<file path="src/rtl/sram_bist_pkg.sv">
// Shared definitions for the SRAM BIST sequencer: state encoding, pattern
// select codes and the 8-bit Fibonacci LFSR (x^8+x^6+x^5+x^4+1) helpers.
package sram_bist_pkg;

    localparam int unsigned LFSR_W = 8;

    typedef enum logic [1:0] {
        ST_IDLE = 2'd0,
        ST_WR   = 2'd1,
        ST_RD   = 2'd2,
        ST_DONE = 2'd3
    } state_e;

    localparam logic [1:0] PAT_ADR   = 2'd0;
    localparam logic [1:0] PAT_CHK   = 2'd1;
    localparam logic [1:0] PAT_CONST = 2'd2;
    localparam logic [1:0] PAT_LFSR  = 2'd3;

    localparam logic [LFSR_W-1:0] LFSR_TAPS     = 8'hB8;
    localparam logic [LFSR_W-1:0] LFSR_ZERO_SUB = 8'h01;

    // An all-zero LFSR would lock up, so a zero seed is replaced.
    function automatic logic [LFSR_W-1:0] lfsr_init(input logic [LFSR_W-1:0] s);
        return (s == '0) ? LFSR_ZERO_SUB : s;
    endfunction

    // Shift left, feedback is the parity of the tapped bits.
    function automatic logic [LFSR_W-1:0] lfsr_next(input logic [LFSR_W-1:0] l);
        return {l[LFSR_W-2:0], ^(l & LFSR_TAPS)};
    endfunction

endpackage

</file>
<file path="src/rtl/sram_bist_patgen.sv">
// Pattern generator: combinational pattern mux plus the LFSR register.
// Load has priority over advance so one strobe pair can rewind the sequence.
module sram_bist_patgen
    import sram_bist_pkg::*;
#(
    parameter int unsigned DAT_W = 8
) (
    input  logic              clk,
    input  logic              reset,
    input  logic [1:0]        pat_sel,
    input  logic [DAT_W-1:0]  seed,
    input  logic [DAT_W-1:0]  load_seed,
    input  logic [7:0]        adr_lo,
    input  logic              load,
    input  logic              advance,
    input  logic              invert,
    output logic [DAT_W-1:0]  pattern_c
);

    logic [LFSR_W-1:0] lfsr_q;
    logic [LFSR_W-1:0] lfsr_d;
    logic [LFSR_W-1:0] raw_c;

    // LFSR next value: reload from seed or step.
    always_comb begin
        lfsr_d = lfsr_q;
        if (load) begin
            lfsr_d = lfsr_init(LFSR_W'(load_seed));
        end else if (advance) begin
            lfsr_d = lfsr_next(lfsr_q);
        end
    end

    // LFSR register; reset loads the seed so it is never zero.
    always_ff @(posedge clk) begin
        if (!reset) begin
            lfsr_q <= lfsr_init(LFSR_W'(load_seed));
        end else begin
            lfsr_q <= lfsr_d;
        end
    end

    // Pattern select with optional complement.
    always_comb begin
        raw_c = '0;
        case (pat_sel)
            PAT_ADR:   raw_c = adr_lo;
            PAT_CHK:   raw_c = adr_lo[0] ? 8'hAA : 8'h55;
            PAT_CONST: raw_c = LFSR_W'(seed);
            PAT_LFSR:  raw_c = lfsr_q;
            default:   raw_c = '0;
        endcase
        pattern_c = DAT_W'(invert ? ~raw_c : raw_c);
    end

endmodule

</file>
<file path="src/rtl/sram_bist_seq.sv">
// SRAM BIST sequencer: writes a pattern over 0..ADR_LAST, reads it back and
// compares, reporting pass/fail, a saturating error count and first bad address.
// Optional feature macro SRAM_BIST_INV_PASS_EN adds a second complemented pass.
module sram_bist_seq
    import sram_bist_pkg::*;
#(
    parameter int unsigned ADR_W    = 19,
    parameter int unsigned DAT_W    = 8,
    parameter int unsigned ADR_LAST = 32'h7FFFF,
    parameter int unsigned ERR_W    = 16
) (
    input  logic              clk,
    input  logic              reset,
    input  logic              start,
    input  logic [1:0]        pat_sel,
    input  logic [DAT_W-1:0]  seed,
    output logic              mem_req,
    output logic              mem_we,
    output logic [ADR_W-1:0]  mem_adr,
    output logic [DAT_W-1:0]  mem_wdat,
    input  logic [DAT_W-1:0]  mem_rdat,
    input  logic              mem_ack,
    output logic              busy,
    output logic              done,
    output logic              pass,
    output logic [ERR_W-1:0]  err_cnt,
    output logic [ADR_W-1:0]  first_err_adr
);

    state_e             state_q, state_d;
    logic [ADR_W-1:0]   adr_q, adr_d;
    logic [1:0]         pat_q, pat_d;
    logic [DAT_W-1:0]   seed_q, seed_d;
    logic               req_q, req_d;
    logic               we_q, we_d;
    logic [DAT_W-1:0]   wdat_q, wdat_d;
    logic               busy_q, busy_d;
    logic               done_q, done_d;
    logic               pass_q, pass_d;
    logic [ERR_W-1:0]   err_q, err_d;
    logic [ADR_W-1:0]   first_q, first_d;
    logic               lfsr_load_c, lfsr_adv_c, invert_c, last_c;
    logic [DAT_W-1:0]   load_seed_c, pattern_c;
`ifdef SRAM_BIST_INV_PASS_EN
    logic               phase_q, phase_d;
    assign invert_c = phase_q;
`else
    assign invert_c = 1'b0;
`endif

    // Live switch seed is used when idle or in reset; the latched one mid-run.
    assign load_seed_c = (!reset || state_q == ST_IDLE) ? seed : seed_q;
    assign last_c      = (adr_q == ADR_W'(ADR_LAST));

    sram_bist_patgen #(.DAT_W(DAT_W)) u_patgen (
        .clk       (clk),
        .reset     (reset),
        .pat_sel   (pat_q),
        .seed      (seed_q),
        .load_seed (load_seed_c),
        .adr_lo    (adr_q[7:0]),
        .load      (lfsr_load_c),
        .advance   (lfsr_adv_c),
        .invert    (invert_c),
        .pattern_c (pattern_c)
    );

    // Next-state, handshake and result bookkeeping.
    always_comb begin
        state_d     = state_q;
        adr_d       = adr_q;
        pat_d       = pat_q;
        seed_d      = seed_q;
        req_d       = req_q;
        we_d        = we_q;
        wdat_d      = wdat_q;
        busy_d      = busy_q;
        done_d      = done_q;
        pass_d      = pass_q;
        err_d       = err_q;
        first_d     = first_q;
        lfsr_load_c = 1'b0;
        lfsr_adv_c  = 1'b0;
`ifdef SRAM_BIST_INV_PASS_EN
        phase_d     = phase_q;
`endif
        case (state_q)
            ST_IDLE: begin
                if (start) begin
                    pat_d       = pat_sel;
                    seed_d      = seed;
                    done_d      = 1'b0;
                    pass_d      = 1'b0;
                    err_d       = '0;
                    first_d     = '0;
                    adr_d       = '0;
                    busy_d      = 1'b1;
                    lfsr_load_c = 1'b1;
                    state_d     = ST_WR;
`ifdef SRAM_BIST_INV_PASS_EN
                    phase_d     = 1'b0;
`endif
                end
            end
            ST_WR: begin
                if (!req_q) begin
                    req_d  = 1'b1;
                    we_d   = 1'b1;
                    wdat_d = pattern_c;
                end else if (mem_ack) begin
                    req_d      = 1'b0;
                    we_d       = 1'b0;
                    lfsr_adv_c = 1'b1;
                    if (last_c) begin
                        adr_d       = '0;
                        lfsr_load_c = 1'b1;
                        state_d     = ST_RD;
                    end else begin
                        adr_d = adr_q + ADR_W'(1);
                    end
                end
            end
            ST_RD: begin
                if (!req_q) begin
                    req_d = 1'b1;
                    we_d  = 1'b0;
                end else if (mem_ack) begin
                    req_d      = 1'b0;
                    lfsr_adv_c = 1'b1;
                    if (mem_rdat != pattern_c) begin
                        if (err_q != {ERR_W{1'b1}}) begin
                            err_d = err_q + ERR_W'(1);
                        end
                        if (err_q == '0) begin
                            first_d = adr_q;
                        end
                    end
                    if (last_c) begin
`ifdef SRAM_BIST_INV_PASS_EN
                        if (!phase_q) begin
                            phase_d     = 1'b1;
                            adr_d       = '0;
                            lfsr_load_c = 1'b1;
                            state_d     = ST_WR;
                        end else begin
                            state_d = ST_DONE;
                        end
`else
                        state_d = ST_DONE;
`endif
                    end else begin
                        adr_d = adr_q + ADR_W'(1);
                    end
                end
            end
            ST_DONE: begin
                busy_d  = 1'b0;
                done_d  = 1'b1;
                pass_d  = (err_q == '0);
                state_d = ST_IDLE;
            end
            default: state_d = ST_IDLE;
        endcase
    end

    // State and output registers with synchronous active-low reset.
    always_ff @(posedge clk) begin
        if (!reset) begin
            state_q <= ST_IDLE;
            adr_q   <= '0;
            pat_q   <= '0;
            seed_q  <= '0;
            req_q   <= 1'b0;
            we_q    <= 1'b0;
            wdat_q  <= '0;
            busy_q  <= 1'b0;
            done_q  <= 1'b0;
            pass_q  <= 1'b0;
            err_q   <= '0;
            first_q <= '0;
`ifdef SRAM_BIST_INV_PASS_EN
            phase_q <= 1'b0;
`endif
        end else begin
            state_q <= state_d;
            adr_q   <= adr_d;
            pat_q   <= pat_d;
            seed_q  <= seed_d;
            req_q   <= req_d;
            we_q    <= we_d;
            wdat_q  <= wdat_d;
            busy_q  <= busy_d;
            done_q  <= done_d;
            pass_q  <= pass_d;
            err_q   <= err_d;
            first_q <= first_d;
`ifdef SRAM_BIST_INV_PASS_EN
            phase_q <= phase_d;
`endif
        end
    end

    assign mem_req       = req_q;
    assign mem_we        = we_q;
    assign mem_adr       = adr_q;
    assign mem_wdat      = wdat_q;
    assign busy          = busy_q;
    assign done          = done_q;
    assign pass          = pass_q;
    assign err_cnt       = err_q;
    assign first_err_adr = first_q;

endmodule

</file>
<file path="config.mk">
export PLATFORM = asap7
export DESIGN_NAME = sram_bist_seq
export DESIGN_NICKNAME = d
export VERILOG_FILES = /design/src/rtl/sram_bist_pkg.sv /design/src/rtl/sram_bist_patgen.sv /design/src/rtl/sram_bist_seq.sv
export SDC_FILE = /design/constraint.sdc
export NUM_CORES = 1
export LEC_CHECK = 0
export BUFFER_PORTS_ARGS = -buffer_cell BUFx2_ASAP7_75t_R
export CAP_MARGIN = 30
export CORE_MARGIN = 1.2
export CORE_UTILIZATION = 45
export CORNER = WC
export DETAILED_ROUTE_END_ITERATION = 10
export GPL_TIMING_DRIVEN = 0
export PLACE_DENSITY = 0.67
export SKIP_CTS_REPAIR_TIMING = 1
export SLEW_MARGIN = 5
export SYNTH_ARGS = -nofsm -noshare
export SYNTH_HDL_FRONTEND = slang
export SYNTH_SLANG_ARGS = --single-unit
</file>
<file path="constraint.sdc">
# times in ps, capacitances in fF
create_clock -name clk -period 660 [get_ports clk]
set_input_delay 66 -clock clk [delete_from_list [all_inputs] [get_ports clk]]
set_output_delay 66 -clock clk [all_outputs]
set_load 0.5 [all_outputs]
</file>
==> results.cfg, run 1 <==
[logic_synthesis]
async_reset_ff_frac = 0
synthDistinctLibCells = 35
synth-main-ff-cell = DFFHQNx1
ys_warn_count = 1
seq_area_frac_synth = 0.352
synth_top_area_share = 0.352
syn_avg_cell_area_sq_um = 0.117
synth_nets = 639
syn-instance-count = 617
yosysTopAreaCell = DFFHQNx1
mappedNetlistArea_sq_um = 72.2
synthTopCellsByArea = DFFHQNx1 35%, OA21x2 7.8%, INVx1 5.8%, OA211x2 5.7%, NAND2x1 5.2%
ys_seq_elements = 87

[floorplan]
coreArea_sq_um = 156
rows = 46
pin_count = 89
die_w_um = 15.1
start_util = 0.462
fp.dieH_um = 15.1
dieArea_sq_um = 227

[finish]
fin_util = 0.538
n_antenna_cell = 0
seq_area_sq_um = 25.4
final_nets = 745
multi_input_area_sq_um = 38.1
final_layout_size_suffix_gt1_frac = 0.437
fillers = 844
final_common_cell = BUFx2
final_cell_mix = 138 x BUFx2, 94 x INVx1, 87 x DFFHQNx1
synthToLayoutAreaGrowth_pct = 16.5

[pwr]
p_leak_nw = 1180
pwr-share-comb = 0.189
clockPowerShare = 0.315
intPower_mw = 0.196
power_density_nw_per_um2 = 3190
seqPwrFrac = 0.496
power.switching_mw = 0.0704
switching_share = 0.263
ir_worst_vdd_mv = 1.11

[grt]
grt_pass1_wl_mm = 2.50
grt_pass1_vias = 5098
globalRoute.busiestLayer = M2
m4_usage = 0.0244
grt_overflow = 0
use_m2 = 0.201
grt_use_m3 = 0.160
grt_max_degree = 15
grt_use_total = 0.0842

[routing]
drtIter0Drc = 134
wirelength_mm = 1.57
route.detailed.drc = 0
drt_pass1_iterations = 4
vias = 5592
wl_per_cell_um = 1.91
vias_per_cell = 6.82
antenna_left = 0

[worst_hold_path]
hold_path_class = input pin to register

[clock_network]
path_clk_slew_ps = 39
cts_tree = built
htree_levels = 3
clock-sinks = 87
clk_path_buf_depth = 2
cts_made_buffers = 9
insertion_delay_ps = 98
cts_root_buffer = BUFx4

[setup_path]
rrSetupSlack_ps = 23
startpoint_type = register
critPathLaunch = pat_q[1]$_SDFFE_PN0P_
r2r_cells = 12
critical_path_class = register to register
arrival_ps = 713
endpoint_kind = register
crit_path_end = first_err_adr[13]$_SDFFE_PN0P_
regToRegEndpoint = first_err_adr[13]$_SDFFE_PN0P_
required_ps = 736
r2r-start = pat_q[1]$_SDFFE_PN0P_
cp_max_fo = 10

[timing]
setup_violations = 0
grt_setup_unrepaired = false
fmax_ghz = 1.57
fin_setup_tns_ps = 0
hold_viol = 0
finClkSkew_ps = 8.86
finalCritPeriodShare = 0.966
period_minus_slack_ps = 637
relSlewSlack = 0.622
max_slew.worst_pin.slew_ps = 121
drv_slew = 0

[placement]
hpwl_mm = 1.22
place.gp.congestion = 0.588
numPortBuffers = 88

[job]
maxCapViolCount = 0

[run_status]
status = complete, no violations
## metrics by stage
stage	hold WS, ps	power (mW)	instances	setup slack, ps	cell area (sq um)
floorplan	80.7	0.178	617	56.0	72.2
CTS	16.4	0.268	813	2.29	83.3
global route	17.8	0.275	820	9.14	84.0
global placement	83.3	0.187	797	9.68	81.3
finish	20.1	0.268	820	22.5	84.0
detailed placement	86.8	0.188	797	4.88	81.3
## power groups by stage
stage / logic (mW) / registers (mW) / clock network (mW)
after floorplan: 0.0410 / 0.137 / 0
after global placement: 0.0493 / 0.138 / 0
after detailed placement: 0.0496 / 0.138 / 0
after CTS: 0.0498 / 0.133 / 0.0854
after global routing: 0.0532 / 0.133 / 0.0889
final: 0.0507 / 0.133 / 0.0845
## sequential cells by signal, indices dropped and copies added (netlist names), 2 cells and up
name	cells
mem_adr	19
pat_q	2
state_q	2
seed_q	8
err_cnt	16
mem_wdat	8
first_err_adr	19
u_patgen.lfsr_q	8
## routing by layer
metal	vias up	wire length [um]
M3	316	707
M1	2257	-
M4	56	142
M6	0	0
M7	-	0
M5	0	44
M2	2963	675
## final cells by class
class,instances,share of cell area
buffer,57,0.0555
clock buffer,14,0.0215
clock inverter,2,0.00243
inverter,96,0.0503
multi-input combinational,377,0.453
sequential,87,0.302
tap,92,0.0319
timing repair buffer,95,0.0834
## synth_stat cells (7+ instances only)
cell,count
AND2x2,26
AND3x1,39
AND4x1,12
AO21x1,37
BUFx2,45
DFFHQNx1,87
INVx1,95
NAND2x1,43
NOR2x1,40
OA211x2,35
OA21x2,55
OAI21x1,8
OR3x1,20
OR4x1,11
XNOR2x2,9
XOR2x2,7
## worst min path at each step
stage	slack, ps	cells past startpoint	end	from
floorplan	81	1	mem_adr[18]$_SDFFE_PN0P_	mem_adr[18]$_SDFFE_PN0P_
global placement	83	1	mem_adr[18]$_SDFFE_PN0P_	mem_adr[18]$_SDFFE_PN0P_
detailed placement	87	1	mem_adr[18]$_SDFFE_PN0P_	mem_adr[18]$_SDFFE_PN0P_
CTS	16	3	state_q[1]$_SDFFE_PN0P_	reset
global route	18	3	state_q[1]$_SDFFE_PN0P_	reset
finish	20	3	state_q[1]$_SDFFE_PN0P_	reset
## worst max-delay path, stage by stage (launching register included)
cell and delay [ps]:
DFFHQNx1 87, BUFx6f 38, BUFx6f 34, AND2x2 36
AO21x1 33, AND3x1 25, OR4x2 64, OR5x2 102
OA21x2 49, BUFx3 41, BUFx3 51, NOR2x1 20
OA21x2 34
## kinds of logic (layout without fill, tap and decap cells)
group | after synthesis | in the layout | synth area share
simple gates | 210 | 210 | 0.266
buf+inv | 153 | 264 | 0.122
compound gates | 151 | 151 | 0.224
xor+xnor | 16 | 16 | 0.0356
flops | 87 | 87 | 0.352
Note: power is estimated with default switching activity, not from simulation.
==> run 2: changes to the inputs <==
--- a/config.mk
+++ b/config.mk
@@ -7,6 +7,7 @@
 export LEC_CHECK = 0
 export BUFFER_PORTS_ARGS = -buffer_cell BUFx2_ASAP7_75t_R
 export CAP_MARGIN = 30
+export CORE_ASPECT_RATIO = 1.2
 export CORE_MARGIN = 1.2
 export CORE_UTILIZATION = 45
 export CORNER = WC
==> run 2 against run 1 <==
Core utilization increased by 0.24 points. Maximum frequency decreased by 0.56%. Final area decreased by 0.19%. Clock-buffer cell count decreased by 1. Routed wire length increased by 0.32%. Via count about the same. Critical path depth decreased by 3. First-iteration DRC count decreased by 21%. Global-route usage about the same. Final cell count increased by 0.85%. Combinational power about the same.
==> results.cfg, run 2 (synthesis gave the netlist of run 1 again) <==
[setup_path]
arrival_ps = 717
r2r-start = err_cnt[0]$_SDFFE_PN0P_
startpoint_type = register
rrSetupSlack_ps = 19
regToRegEndpoint = err_cnt[10]$_SDFFE_PN0P_
cp_cell_sequence = OR3x1, OR5x2, OR4x2, OR4x1, AND2x2, OAI21x1, BUFx3, OA21x2, OA21x2
max_stage_delay_ps = 111
crit_top_cell = OA21x2
r2r_cells = 9
critPathSlowestCell = DFFHQNx1
cp_max_fo = 10
required_ps = 736
endpoint_kind = register
critical_path_class = register to register

[routing]
vias_per_cell = 6.77
vias = 5596
wirelength_mm = 1.58
antenna_left = 0
route.detailed.drc = 0
wl_per_cell_um = 1.90
drtIter0Drc = 106
drt_pass1_iterations = 4

[worst_hold_path]
hold-path-cell-count = 3
min_from = reset
hold_path_class = input pin to register
min_to = state_q[1]$_SDFFE_PN0P_

[finish]
final_common_cell = BUFx2
synthToLayoutAreaGrowth_pct = 16.2
fillers = 856
final_cell_mix = 138 x BUFx2, 94 x INVx1, 87 x DFFHQNx1
final_layout_size_suffix_gt1_frac = 0.435
fin_util = 0.540
final_nets = 744
n_antenna_cell = 0

[floorplan]
start_util = 0.465
coreArea_sq_um = 155
fp.dieH_um = 16.3
pin_count = 89
rows = 50
dieArea_sq_um = 227
die_w_um = 14.0

[job]
maxCapViolCount = 0

[clock_network]
cts_root_buffer = BUFx4
clk_path_buf_depth = 2
insertion_delay_ps = 96
cts_made_buffers = 9
path_clk_slew_ps = 42
cts_tree = built
clock-sinks = 87
htree_levels = 3

[pwr]
p_leak_nw = 1170
ir_worst_vdd_mv = 0.977
power_density_nw_per_um2 = 3110

[timing]
relSlewSlack = 0.625
finClkSkew_ps = 7.15
finalCritPeriodShare = 0.971
hold_viol = 0
setup_violations = 0
grt_setup_unrepaired = false
period_minus_slack_ps = 641
fmax_ghz = 1.56
setup_ws_ps = 18.9
max_slew.worst_pin.slew_ps = 120
drv_slew = 0

[grt]
grt_use_total = 0.0847
grt_pass1_vias = 5230
grt_max_degree = 15
grt_overflow = 0
grt_pass1_wl_mm = 2.52

[placement]
numPortBuffers = 88
dp_slack_ps = 3.24
place.gp.congestion = 0.550
hpwl_mm = 1.21

[run_status]
status = complete, no violations
[run 2: metrics by stage]
step / hold slack, ps / power, mW / instance area (sq um) / TNS [ps] / std cells
after floorplan: 80.7 / 0.178 / 72.2 / 0 / 617
after global placement: 83.3 / 0.187 / 81.5 / 0 / 805
after detailed placement: 84.6 / 0.188 / 81.5 / 0 / 805
after CTS: 15.3 / 0.262 / 83.3 / -1.34 / 821
after global routing: 15.3 / 0.269 / 83.9 / 0 / 827
final: 18.2 / 0.261 / 83.9 / 0 / 827
[run 2: layout make-up]
type	count	area, sq um	share of cell area
multi-input combinational	377	38.0	0.453
tap	100	2.92	0.0348
sequential	87	25.4	0.302
timing repair buffer	94	6.87	0.0819
inverter	96	4.23	0.0504
clock buffer	13	1.52	0.0181
clock inverter	3	0.277	0.00330
buffer	57	4.69	0.0560
[run 2: worst max-delay path by stage]
stage	from	endpoint	slack (ps)	depth (start not counted)
detailed placement	mem_adr[7]$_SDFFE_PN0P_	mem_adr[13]$_SDFFE_PN0P_	3	8
CTS	mem_adr[7]$_SDFFE_PN0P_	mem_adr[15]$_SDFFE_PN0P_	-1	8
global placement	mem_adr[7]$_SDFFE_PN0P_	mem_adr[13]$_SDFFE_PN0P_	5	8
global route	pat_q[1]$_SDFFE_PN0P_	first_err_adr[18]$_SDFFE_PN0P_	0.3	11
floorplan	pat_q[1]$_SDFFE_PN0P_	first_err_adr[10]$_SDFFE_PN0P_	56	10
finish	err_cnt[0]$_SDFFE_PN0P_	err_cnt[10]$_SDFFE_PN0P_	19	9
[run 2: critical path: cells and delay by family (launching register included)]
kind | cells | cell delay (ps)
DFF | 1 | 111
AOI/OAI and AO/OA | 3 | 93
buffers and inverters | 1 | 54
and+or+nand+nor | 5 | 359
[run 2: metal layers]
layer  track usage  vias to the layer above  routed length (um)
M7               0                        -                   0
M6               0                        0                   0
M5          0.0281                        0                  49
M4          0.0230                       50                 127
M3           0.167                      286                 743
M2           0.194                     3005                 655
M1               -                     2255                   -
[run 2: power by group]
group | total (mW) | internal [mW] | leakage [nW] | switching [mW]
combinational | 0.0506 | 0.0266 | 908 | 0.0231
clock | 0.0775 | 0.0345 | 30.8 | 0.0430
sequential | 0.133 | 0.128 | 229 | 0.00459
total | 0.261 | 0.189 | 1170 | 0.0708
